[config.mk]
export PLATFORM = ihp-sg13g2
export DESIGN_NAME = pos_swap_ctrl
export DESIGN_NICKNAME = d
export VERILOG_FILES = /design/src/rtl/placement_pkg.sv /design/src/rtl/pos_swap_ctrl.sv
export SDC_FILE = /design/constraint.sdc
export NUM_CORES = 1
export LEC_CHECK = 0
export BUFFER_PORTS_ARGS = -buffer_cell sg13g2_buf_2
export CAP_MARGIN = 0
export CORE_UTILIZATION = 40
export DETAILED_ROUTE_END_ITERATION = 6
export MAX_ROUTING_LAYER = Metal4
export PLACE_DENSITY = 0.72
export SLEW_MARGIN = 20
export SYNTH_ARGS = -nofsm -noshare
export SYNTH_HDL_FRONTEND = slang
export SYNTH_SLANG_ARGS = --single-unit
[constraint.sdc]
create_clock -name clk -period 1.32 [get_ports clk]
set_input_delay 0.264 -clock clk [delete_from_list [all_inputs] [get_ports clk]]
set_output_delay 0.264 -clock clk [all_outputs]
set_load 0.02 [all_outputs]
[src/rtl/placement_pkg.sv]
// Shared types and defaults for the annealing placer position-swap path.
package placement_pkg;

    localparam int unsigned N_NODE_DEF = 14;
    localparam int unsigned POS_DW     = 32;
    localparam int unsigned IDX_AW     = 32;

    typedef enum logic [2:0] {
        StIdle,
        StRdA,
        StRdB,
        StWrA,
        StWrB,
        StFin
    } swap_state_e;

endpackage

[src/rtl/pos_swap_ctrl.sv]
// Swap engine: reads (x,y) of two nodes from the pos_X/pos_Y memories and writes them back
// exchanged. Optional macro SWAP_BOUNDS_CHECK_EN rejects out-of-range indices with err.
module pos_swap_ctrl
    import placement_pkg::*;
#(
    parameter int unsigned N_NODE = N_NODE_DEF,
    parameter int unsigned DW     = POS_DW,
    parameter int unsigned AW     = IDX_AW
) (
    input  logic          clk,
    input  logic          reset_n,
    input  logic          start,
    input  logic [AW-1:0] node_a,
    input  logic [AW-1:0] node_b,
    output logic          busy,
    output logic          done,
    output logic          err,
    output logic          mem_read,
    output logic          mem_write,
    output logic [AW-1:0] mem_addr,
    output logic [DW-1:0] mem_wdata_x,
    output logic [DW-1:0] mem_wdata_y,
    input  logic [DW-1:0] mem_rdata_x,
    input  logic [DW-1:0] mem_rdata_y
);

    swap_state_e   state_q, state_d;
    logic [AW-1:0] idx_a_q, idx_b_q;
    logic [DW-1:0] tmp_x_q, tmp_y_q;
    logic          reject;

`ifdef SWAP_BOUNDS_CHECK_EN
    logic err_q;
    assign reject = (node_a >= AW'(N_NODE)) || (node_b >= AW'(N_NODE));
`else
    assign reject = 1'b0;
`endif

    // State, captured indices and A's data held across the write phase
    always_ff @(posedge clk or negedge reset_n) begin
        if (!reset_n) begin
            state_q <= StIdle;
            idx_a_q <= '0;
            idx_b_q <= '0;
            tmp_x_q <= '0;
            tmp_y_q <= '0;
        end else begin
            state_q <= state_d;
            if (state_q == StIdle && start) begin
                idx_a_q <= node_a;
                idx_b_q <= node_b;
            end
            // A's data arrives from the memory while we issue B's read
            if (state_q == StRdB) begin
                tmp_x_q <= mem_rdata_x;
                tmp_y_q <= mem_rdata_y;
            end
        end
    end

`ifdef SWAP_BOUNDS_CHECK_EN
    // Remember whether the accepted request was rejected, reported during FIN
    always_ff @(posedge clk or negedge reset_n) begin
        if (!reset_n) begin
            err_q <= 1'b0;
        end else if (state_q == StIdle && start) begin
            err_q <= reject;
        end
    end
    assign err = (state_q == StFin) && err_q;
`else
    assign err = 1'b0;
`endif

    // Next-state sequencing; self-swap and rejected requests skip all memory traffic
    always_comb begin
        state_d = state_q;
        unique case (state_q)
            StIdle: begin
                if (start) begin
                    if (reject || node_a == node_b) state_d = StFin;
                    else                            state_d = StRdA;
                end
            end
            StRdA:   state_d = StRdB;
            StRdB:   state_d = StWrA;
            StWrA:   state_d = StWrB;
            StWrB:   state_d = StFin;
            StFin:   state_d = StIdle;
            default: state_d = StIdle;
        endcase
    end

    // Memory control and status decoded from the state register only
    always_comb begin
        busy        = 1'b0;
        done        = 1'b0;
        mem_read    = 1'b0;
        mem_write   = 1'b0;
        mem_addr    = '0;
        mem_wdata_x = '0;
        mem_wdata_y = '0;
        unique case (state_q)
            StRdA: begin
                busy     = 1'b1;
                mem_read = 1'b1;
                mem_addr = idx_a_q;
            end
            StRdB: begin
                busy     = 1'b1;
                mem_read = 1'b1;
                mem_addr = idx_b_q;
            end
            StWrA: begin
                // B's data is on the read port this cycle; pass it straight through
                busy        = 1'b1;
                mem_write   = 1'b1;
                mem_addr    = idx_a_q;
                mem_wdata_x = mem_rdata_x;
                mem_wdata_y = mem_rdata_y;
            end
            StWrB: begin
                busy        = 1'b1;
                mem_write   = 1'b1;
                mem_addr    = idx_b_q;
                mem_wdata_x = tmp_x_q;
                mem_wdata_y = tmp_y_q;
            end
            StFin:   done = 1'b1;
            default: ;
        endcase
    end

endmodule

* Word-level counts from Yosys, hierarchy flattened
Index checks and enable logic that the tools add are counted.
Word-level totals: logic and storage cells 29, output and inout bits 101, register bits after elaboration 131, bits of input ports 131
Operators by class: reduce and logical (&&, ||, !) cells 7, mux-type cells 10, equality and inequality tests 7
Operators with widths (number):
- case mux 32 bit (2 select lines) | 3
- == test 32 bit | 1
- case mux 3 bit (5 select lines) | 1
- OR reduction 2 bit | 4
- == test 3 x 2 -> 1 bit, second input constant | 2
- == test 3 bit, second input constant | 2
- two-way mux 3 bit | 2
- two-way mux 1 bit | 4
- OR reduction 4 bit | 1
- == test 3 x 1 -> 1 bit, second input constant | 1
- zero test 3 bit | 1
- != test 2 bit, second input constant | 1
- logical AND 1 bit | 1

* Longest topological paths before layout
Gate-level depths: netlist of run 1.
depth in word-level cells 4, gate-level depth with buffers 9

* Worst setup path before layout of run 1
No wires, ideal clock.
kind reg-to-output, from register state_q[0], to output port mem_wdata_x[0], data required time 1056 ps, buffers on the path 5, path slack 150 ps, cell stages (with the launch flop) 10, arrival 906 ps, cells stage by stage dfrbpq_1 > buf_8 > nor2b_2 > buf_8 > and2_1 > buf_8 > buf_16 > buf_16 > a22oi_1 > inv_1
Between the ends: cells in the longest elaborated chain, start to end 2, elaborated cells between the ends (all ways) 3
Ends and longest elaborated chain:
- from (decl) | RTL line pos_swap_ctrl.sv:27 | swap_state_e state_q, state_d;
- from (signal assigned) | RTL line pos_swap_ctrl.sv:42 | state_q <= StIdle;
- from (signal assigned) | RTL line pos_swap_ctrl.sv:48 | state_q <= state_d;
- == test 3 bit or == test 3 x 2 -> 1 bit (tied branches) | RTL line pos_swap_ctrl.sv:103 | unique case (state_q)
- case mux 32 bit (2 select lines) (*) | RTL line pos_swap_ctrl.sv:103
- to (decl) | RTL line pos_swap_ctrl.sv:21 | output logic [DW-1:0] mem_wdata_x,
Mark *: on every way between the ends. The rest lies on a longest branch, timed or not.

* Worst setup path after layout of run 1
from register state_q[2], to output port mem_wdata_y[17]
Between the ends: cells in the longest elaborated chain, start to end 2, elaborated cells between the ends (all ways) 3
Ends and longest elaborated chain:
- == test 3 bit or == test 3 x 2 -> 1 bit (tied branches) | RTL line pos_swap_ctrl.sv:103
- case mux 32 bit (2 select lines) (*) | RTL line pos_swap_ctrl.sv:103
- to (decl) | RTL line pos_swap_ctrl.sv:22 | output logic [DW-1:0] mem_wdata_y,
Marks and branches as above.

==> run_results.csv, run 1 <==
group,metric,value,unit
detailed_routing,drc_errors,0,
worst_setup_path,crit_fanout,8,
place,dpl_worst_slack,2.439,ps
worst_setup_path,path_class,"flip-flop to primary output",
pwr,max-vdd-ir-drop,12.29,mV
worst_setup_path,r2r_cells,8,
sta,setup-violations-final,98,
clock_network,clk_latency,360,ps
yosys,synth_seq_area_share,53.32,%
global_routing,gr-usage-all-layers,11.10,%
flow_run,drv_cap,0,
run_status,violations,"fanout limit, setup timing",
detailed_routing,drt_pre_antenna_iters,4,
cells_and_area,fin_nets,1038,
global_routing,antenna_found_initial,0,
worst_setup_path,crit_buf_inv,6,
die,die_height,208.5,microns
cells_and_area,areaGrowthSynthToFinish,43.09,%
sta,setup_slack,-274.9,ps
pwr,power_leakage,962.4,nW
sta,period_share,120.8,%
sta,fin_crit,1595,ps
worst_setup_path,endpoint,"mem_wdata_y[17]",
yosys,syn_inst,558,
cells_and_area,stdcell_area,0.01723,sq mm
sta,drv_fanout,1,
run_status,status,"finished, violations left",
detailed_routing,wl,27670,microns
cells_and_area,num_antenna_cells,0,
worst_setup_path,r2r-end,"state_q[2]",
sta,fmax,627.0,MHz
detailed_routing,wl_per_cell,30.48,microns
die,rows,45,
pwr,power,23.34,mW
place,place_area,0.01400,sq mm
sta,worst_pin_slew,258.4,ps
worst_setup_path,cp_slowest_cell,"dfrbpq_2",
detailed_routing,drt.antenna.violating_nets,0,
sta,skew,4.116,ps
clock_network,cts_root_buf,"buf_8",
worst_setup_path,startpoint,"state_q[2]",
sta,drv_slew,0,
yosys,avgSynthCellArea,21.57,sq um
place,dp_hpwl,20400,microns
worst_setup_path,worstPathArrival,1330,ps
pwr,power.density,1355,mW/mm^2
yosys,yosysWarnings,1,
clock_network,clock-sinks,131,
die,die_area,0.04347,sq mm
clock_network,tritoncts,"built",
clock_network,cts_hold_repair.buffers,0,
die,nWellTaps,0,
global_routing,grt_max_degree,17,
worst_setup_path,cp-end-kind,"primary output",
die,initial_core_util,40.96,%
global_routing,first_global_vias,5680,
worst_setup_path,critPathLaunchType,"flip-flop",
worst_setup_path,r2r_slack,70,ps
clock_network,htreeDepth,5,
clock_network,path_clk_slew,30,ps
die,ios,232,
cells_and_area,drive_above_1_share,40.09,%
sta,final_hold_viol_count,0,
worst_setup_path,worst-path-stages,8,
yosys,ys_types,26,
yosys,synth_seq_cells,131,
hold_path,hp-class,"primary input to flip-flop",
worst_setup_path,cp_top_family,"buffers and inverters",
worst_setup_path,crit_top_cell,"buf_8",
yosys,syn_nets,689,
die,coreArea,0.02939,sq mm
yosys,synth_area,0.01204,sq mm
detailed_routing,initialDrtViolationCount,248,
worst_setup_path,r2r-start,"state_q[2]",
sta,maxSlewHeadroom,89.70,%
worst_setup_path,slowest_delay,200,ps
global_routing,grt_pass1_wl,39670,microns
die,fp.dieW,208.5,microns
detailed_routing,vias_per_cell,5.756,
worst_setup_path,crit_required,1060,ps
place,port_buffers,230,
sta,fin_hold_ws,100.2,ps
place,place.gp.congestion,0.7244,
worst_setup_path,crit_chain,"inv_2, nor3_2, buf_2, buf_8, buf_1, a22oi_1, inv_1, buf_8",
clock_network,numCtsBuffers,49,
global_routing,overflow,0,
detailed_routing,vias,5226,
clock_network,clock_path_buffers,3,
sta,rsz0062_at_grt,"yes",
## where the power goes
part	internal (mW)	total, mW	switching [mW]
clock network	3.59	5.01	1.42
logic	5.55	9.42	3.86
registers	8.20	8.91	0.706
total	17.3	23.3	5.99
## repair_timing
item                                    CTS  global route
setup buffers                            14             9
endpoints found under the setup margin  100           140
gates resized for setup                  93            61
pin swaps                                38            41
hold endpoints to repair                  0             0
## synth_stat cells (all sizes together)
master / instances / share of area, %
tielo: 1 / 0.060
a21oi: 1 / 0.075
dfrbpq: 131 / 53
inv: 100 / 4.5
nor2b: 2 / 0.18
a22oi: 97 / 8.7
nor2: 3 / 0.18
mux2: 128 / 19
and3: 1 / 0.11
and2: 1 / 0.075
nor4: 1 / 0.090
xnor2: 31 / 3.7
nor3: 6 / 0.63
xor2: 2 / 0.24
or2: 2 / 0.15
nand3: 2 / 0.15
nand2: 1 / 0.060
nand4: 7 / 0.63
buf: 41 / 7.7
## stage by stage
stage          std cells  TNS [ps]  utilization [%]
4_1_cts              899    -20810            56.27
2_1_floorplan        558         0                -
6_report             908    -19450            58.60
3_3_place_gp         833         0            47.62
5_1_grt              908    -28660            58.60
3_5_place_dp         833         0            47.62
## worst min path at each step
stage / startpoint / end / slack, ps / cells past startpoint
finish: start / state_q[2] / 100 / 3
global placement: tmp_y_q[25] / tmp_y_q[25] / 310 / 1
detailed placement: tmp_y_q[11] / tmp_y_q[11] / 310 / 1
global route: mem_rdata_y[1] / tmp_y_q[1] / 70 / 2
CTS: mem_rdata_y[7] / tmp_y_q[7] / 80 / 2
floorplan: idx_b_q[0] / idx_b_q[0] / 300 / 1
## cell type report
cell class	instances	area, sq um
multi-input cells	285	4162
clock buffers	49	1504
tie cells	1	7.258
clock inverters	3	16.33
repair buffers	339	4549
flip-flops and latches	131	6423
fillers	1410	12170
inverters	100	564.3
## worst reg2reg max path, stage by stage (launching register included)
cell,delay (ps)
dfrbpq_2,200
buf_2,90
buf_1,70
buf_2,80
nor3_2,150
nand4_1,140
nor4_2,130
nand3_1,160
a22oi_1,100
## kinds of logic after synthesis
family	after synthesis	share of synthesized area (%)
xor gates and xnor gates	33	3.980
AOI/OAI and AO/OA	98	8.819
buffers and inverters	141	12.26
and+or+nand+nor	26	2.261
other	1	0.06030
muxes	128	19.30
DFF	131	53.32
## cell usage in the layout (no fill, tap or decap)
cell type,n
nor2b_1,1
buf_16,24
buf_2,191
a21oi_1,1
dfrbpq_1,128
xor2_1,2
inv_2,11
nand4_1,7
mux2_1,128
nor2_2,2
buf_1,47
nor4_2,1
nor3_1,3
or2_1,2
nor2_1,1
nor3_2,3
and2_2,1
nand2_2,1
tielo,1
dfrbpq_2,3
and3_1,1
inv_1,92
nand3_1,2
a22oi_1,97
buf_4,9
buf_8,117
xnor2_1,31
nor2b_2,1
## state kept, by name, indices dropped and copies added, names as in the netlist
register / flops
tmp_y_q: 32
idx_a_q: 32
tmp_x_q: 32
idx_b_q: 32
state_q: 3
## layer usage
| layer | wire length [microns] | track usage (%) |
|---|---|---|
| Metal2 | 14830 | 19.21 |
| Metal5 | 0 | - |
| Metal3 | 12370 | 13.45 |
| Metal4 | 478 | 0 |
Note: power is estimated with default switching activity, not from simulation.
==> run 2: changes to the inputs <==
CORE_UTILIZATION = 45   (was 40)
PLACE_DENSITY = 0.82   (was 0.72)
clock period = 1.31 ns   (was 1.32 ns; I/O delays follow)
==> run 2 against run 1 <==
  * Largest power group unchanged
  * Sequential cell count unchanged
  * Register-to-register slack improved by 40 ps
  * Total power increased by 5.1%
  * Critical path depth unchanged
  * Worst hold slack got worse by 3.8 ps
  * The flow still finishes with violations (fanout limit, setup timing)
  * Clock-buffer cell count unchanged
  * Utilization increased by 11 points
==> run_results.csv, run 2 (synthesis gave the netlist of run 1 again) <==
group,metric,value,unit
cells_and_area,drive_above_1_share,41.42,%
detailed_routing,drc_errors,0,
sta,fmax,621.9,MHz
worst_setup_path,cp-end-kind,"primary output",
sta,setup_slack,-298.1,ps
worst_setup_path,path_class,"flip-flop to primary output",
place,place.gp.congestion,0.7425,
worst_setup_path,cp_slowest_cell,"dfrbpq_2",
die,die_area,0.03943,sq mm
sta,fin_crit,1608,ps
die,coreArea,0.02591,sq mm
clock_network,htreeDepth,5,
clock_network,clock-sinks,131,
worst_setup_path,cp_top_family,"buffers and inverters",
clock_network,clock_path_buffers,3,
sta,final_hold_viol_count,0,
detailed_routing,drt.antenna.violating_nets,0,
clock_network,cts_hold_repair.buffers,0,
clock_network,numCtsBuffers,49,
die,ios,232,
detailed_routing,initialDrtViolationCount,270,
worst_setup_path,crit_fanout,8,
pwr,power,24.52,mW
detailed_routing,wl_per_cell,32.83,microns
sta,worst_pin_slew,241.8,ps
worst_setup_path,crit_required,1050,ps
place,dp_hpwl,20710,microns
global_routing,first_global_vias,5764,
place,port_buffers,230,
die,rows,42,
run_status,status,"finished, violations left",
worst_setup_path,crit_buf_inv,5,
detailed_routing,wl,30040,microns
detailed_routing,vias_per_cell,6.003,
sta,skew,7.584,ps
flow_run,drv_cap,0,
detailed_routing,vias,5493,
clock_network,clk_latency,370,ps
cells_and_area,final_cell_mix,"buf_2, buf_8, dfrbpq_1",
sta,rsz0062_at_grt,"yes",
worst_setup_path,crit_chain,"nor2b_2, and2_2, buf_8, buf_16, buf_16, a22oi_1, inv_1, buf_8",
global_routing,gr-usage-all-layers,13.20,%
hold_path,hp-class,"primary input to flip-flop",
run_status,violations,"fanout limit, setup timing",
die,fp.dieW,198.6,microns
global_routing,overflow,0,
pwr,power_leakage,735.3,nW
clock_network,path_clk_slew,20,ps
global_routing,grt_pass1_wl,42620,microns
worst_setup_path,worstPathArrival,1350,ps
die,die_height,198.6,microns
sta,setup-violations-final,98,
worst_setup_path,critPathLaunchType,"flip-flop",
sta,fin_setup_tns,-23120,ps
cells_and_area,areaGrowthSynthToFinish,49.80,%
clock_network,tritoncts,"built",
cells_and_area,fillers,1017,
pwr,max-vdd-ir-drop,16.22,mV
sta,drv_fanout,1,
sta,period_share,122.8,%
global_routing,antenna_found_initial,0,
die,initial_core_util,46.46,%
global_routing,grt_max_degree,17,
worst_setup_path,slowest_delay,190,ps
sta,fin_hold_ws,96.36,ps
sta,maxSlewHeadroom,90.35,%
die,nWellTaps,0,
detailed_routing,drt_pre_antenna_iters,4,
sta,drv_slew,0,
cells_and_area,fin_nets,1045,
pwr,power.density,1360,mW/mm^2
clock_network,cts_root_buf,"buf_8",
cells_and_area,num_antenna_cells,0,
cells_and_area,layout_commonest_cell,"buf_2",
## run 2: cell type report
class	count	area, sq um	area share [%]
sequential	131	6421	35.61
timing repair buffer	346	5363	29.74
multi-input combinational	285	4144	22.98
clock buffer	49	1504	8.341
inverter	100	577.0	3.200
clock inverter	3	16.33	0.09055
tie	1	7.258	0.04025
## run 2: per-layer routing
metal	track usage [%]	up-vias	wire length (microns)
Metal2	24.29	2599	16760
Metal4	0.1122	0	771
Metal3	14.77	137	12500
Metal1	-	2757	-
Metal5	-	-	0
## run 2: timing repair
| action | CTS | global route |
|---|---|---|
| endpoints found under the setup margin | 98 | 104 |
| pin swaps | 60 | 44 |
| setup buffers | 14 | 8 |
| gates resized for setup | 131 | 58 |
## run 2: stage by stage
| step | worst slack (ps) | area (sq um) | util (%) | instances |
|---|---|---|---|---|
| 2_1_floorplan | 141.9 | 12040 | - | 558 |
| 3_3_place_gp | 47.50 | 14210 | 54.85 | 843 |
| 3_5_place_dp | 37.50 | 14210 | 54.85 | 843 |
| 4_1_cts | -303.3 | 17360 | 67.00 | 909 |
| 5_1_grt | -384.2 | 18030 | 69.60 | 915 |
| 6_report | -298.1 | 18030 | 69.60 | 915 |
## run 2: path summary, 6_finish.rpt
check | slack [ps] | endpoint | from | cells past startpoint
min reg2reg | 310 | idx_b_q[16] | idx_b_q[16] | 1
min | 100 | tmp_y_q[0] | mem_rdata_y[0] | 2
max reg2reg | 110 | tmp_x_q[10] | state_q[1] | 6
min in group asynchronous | 290 | idx_a_q[30] | reset_n | 2
max in group asynchronous | 720 | tmp_y_q[17] | reset_n | 3
max | -300 | mem_wdata_y[24] | state_q[0] | 8
## run 2: power by group
part	internal (mW)	switching [mW]	total, mW
registers	8.26	0.759	9.02
logic	6.29	4.14	10.4
clock network	3.62	1.44	5.06
total	18.2	6.34	24.5
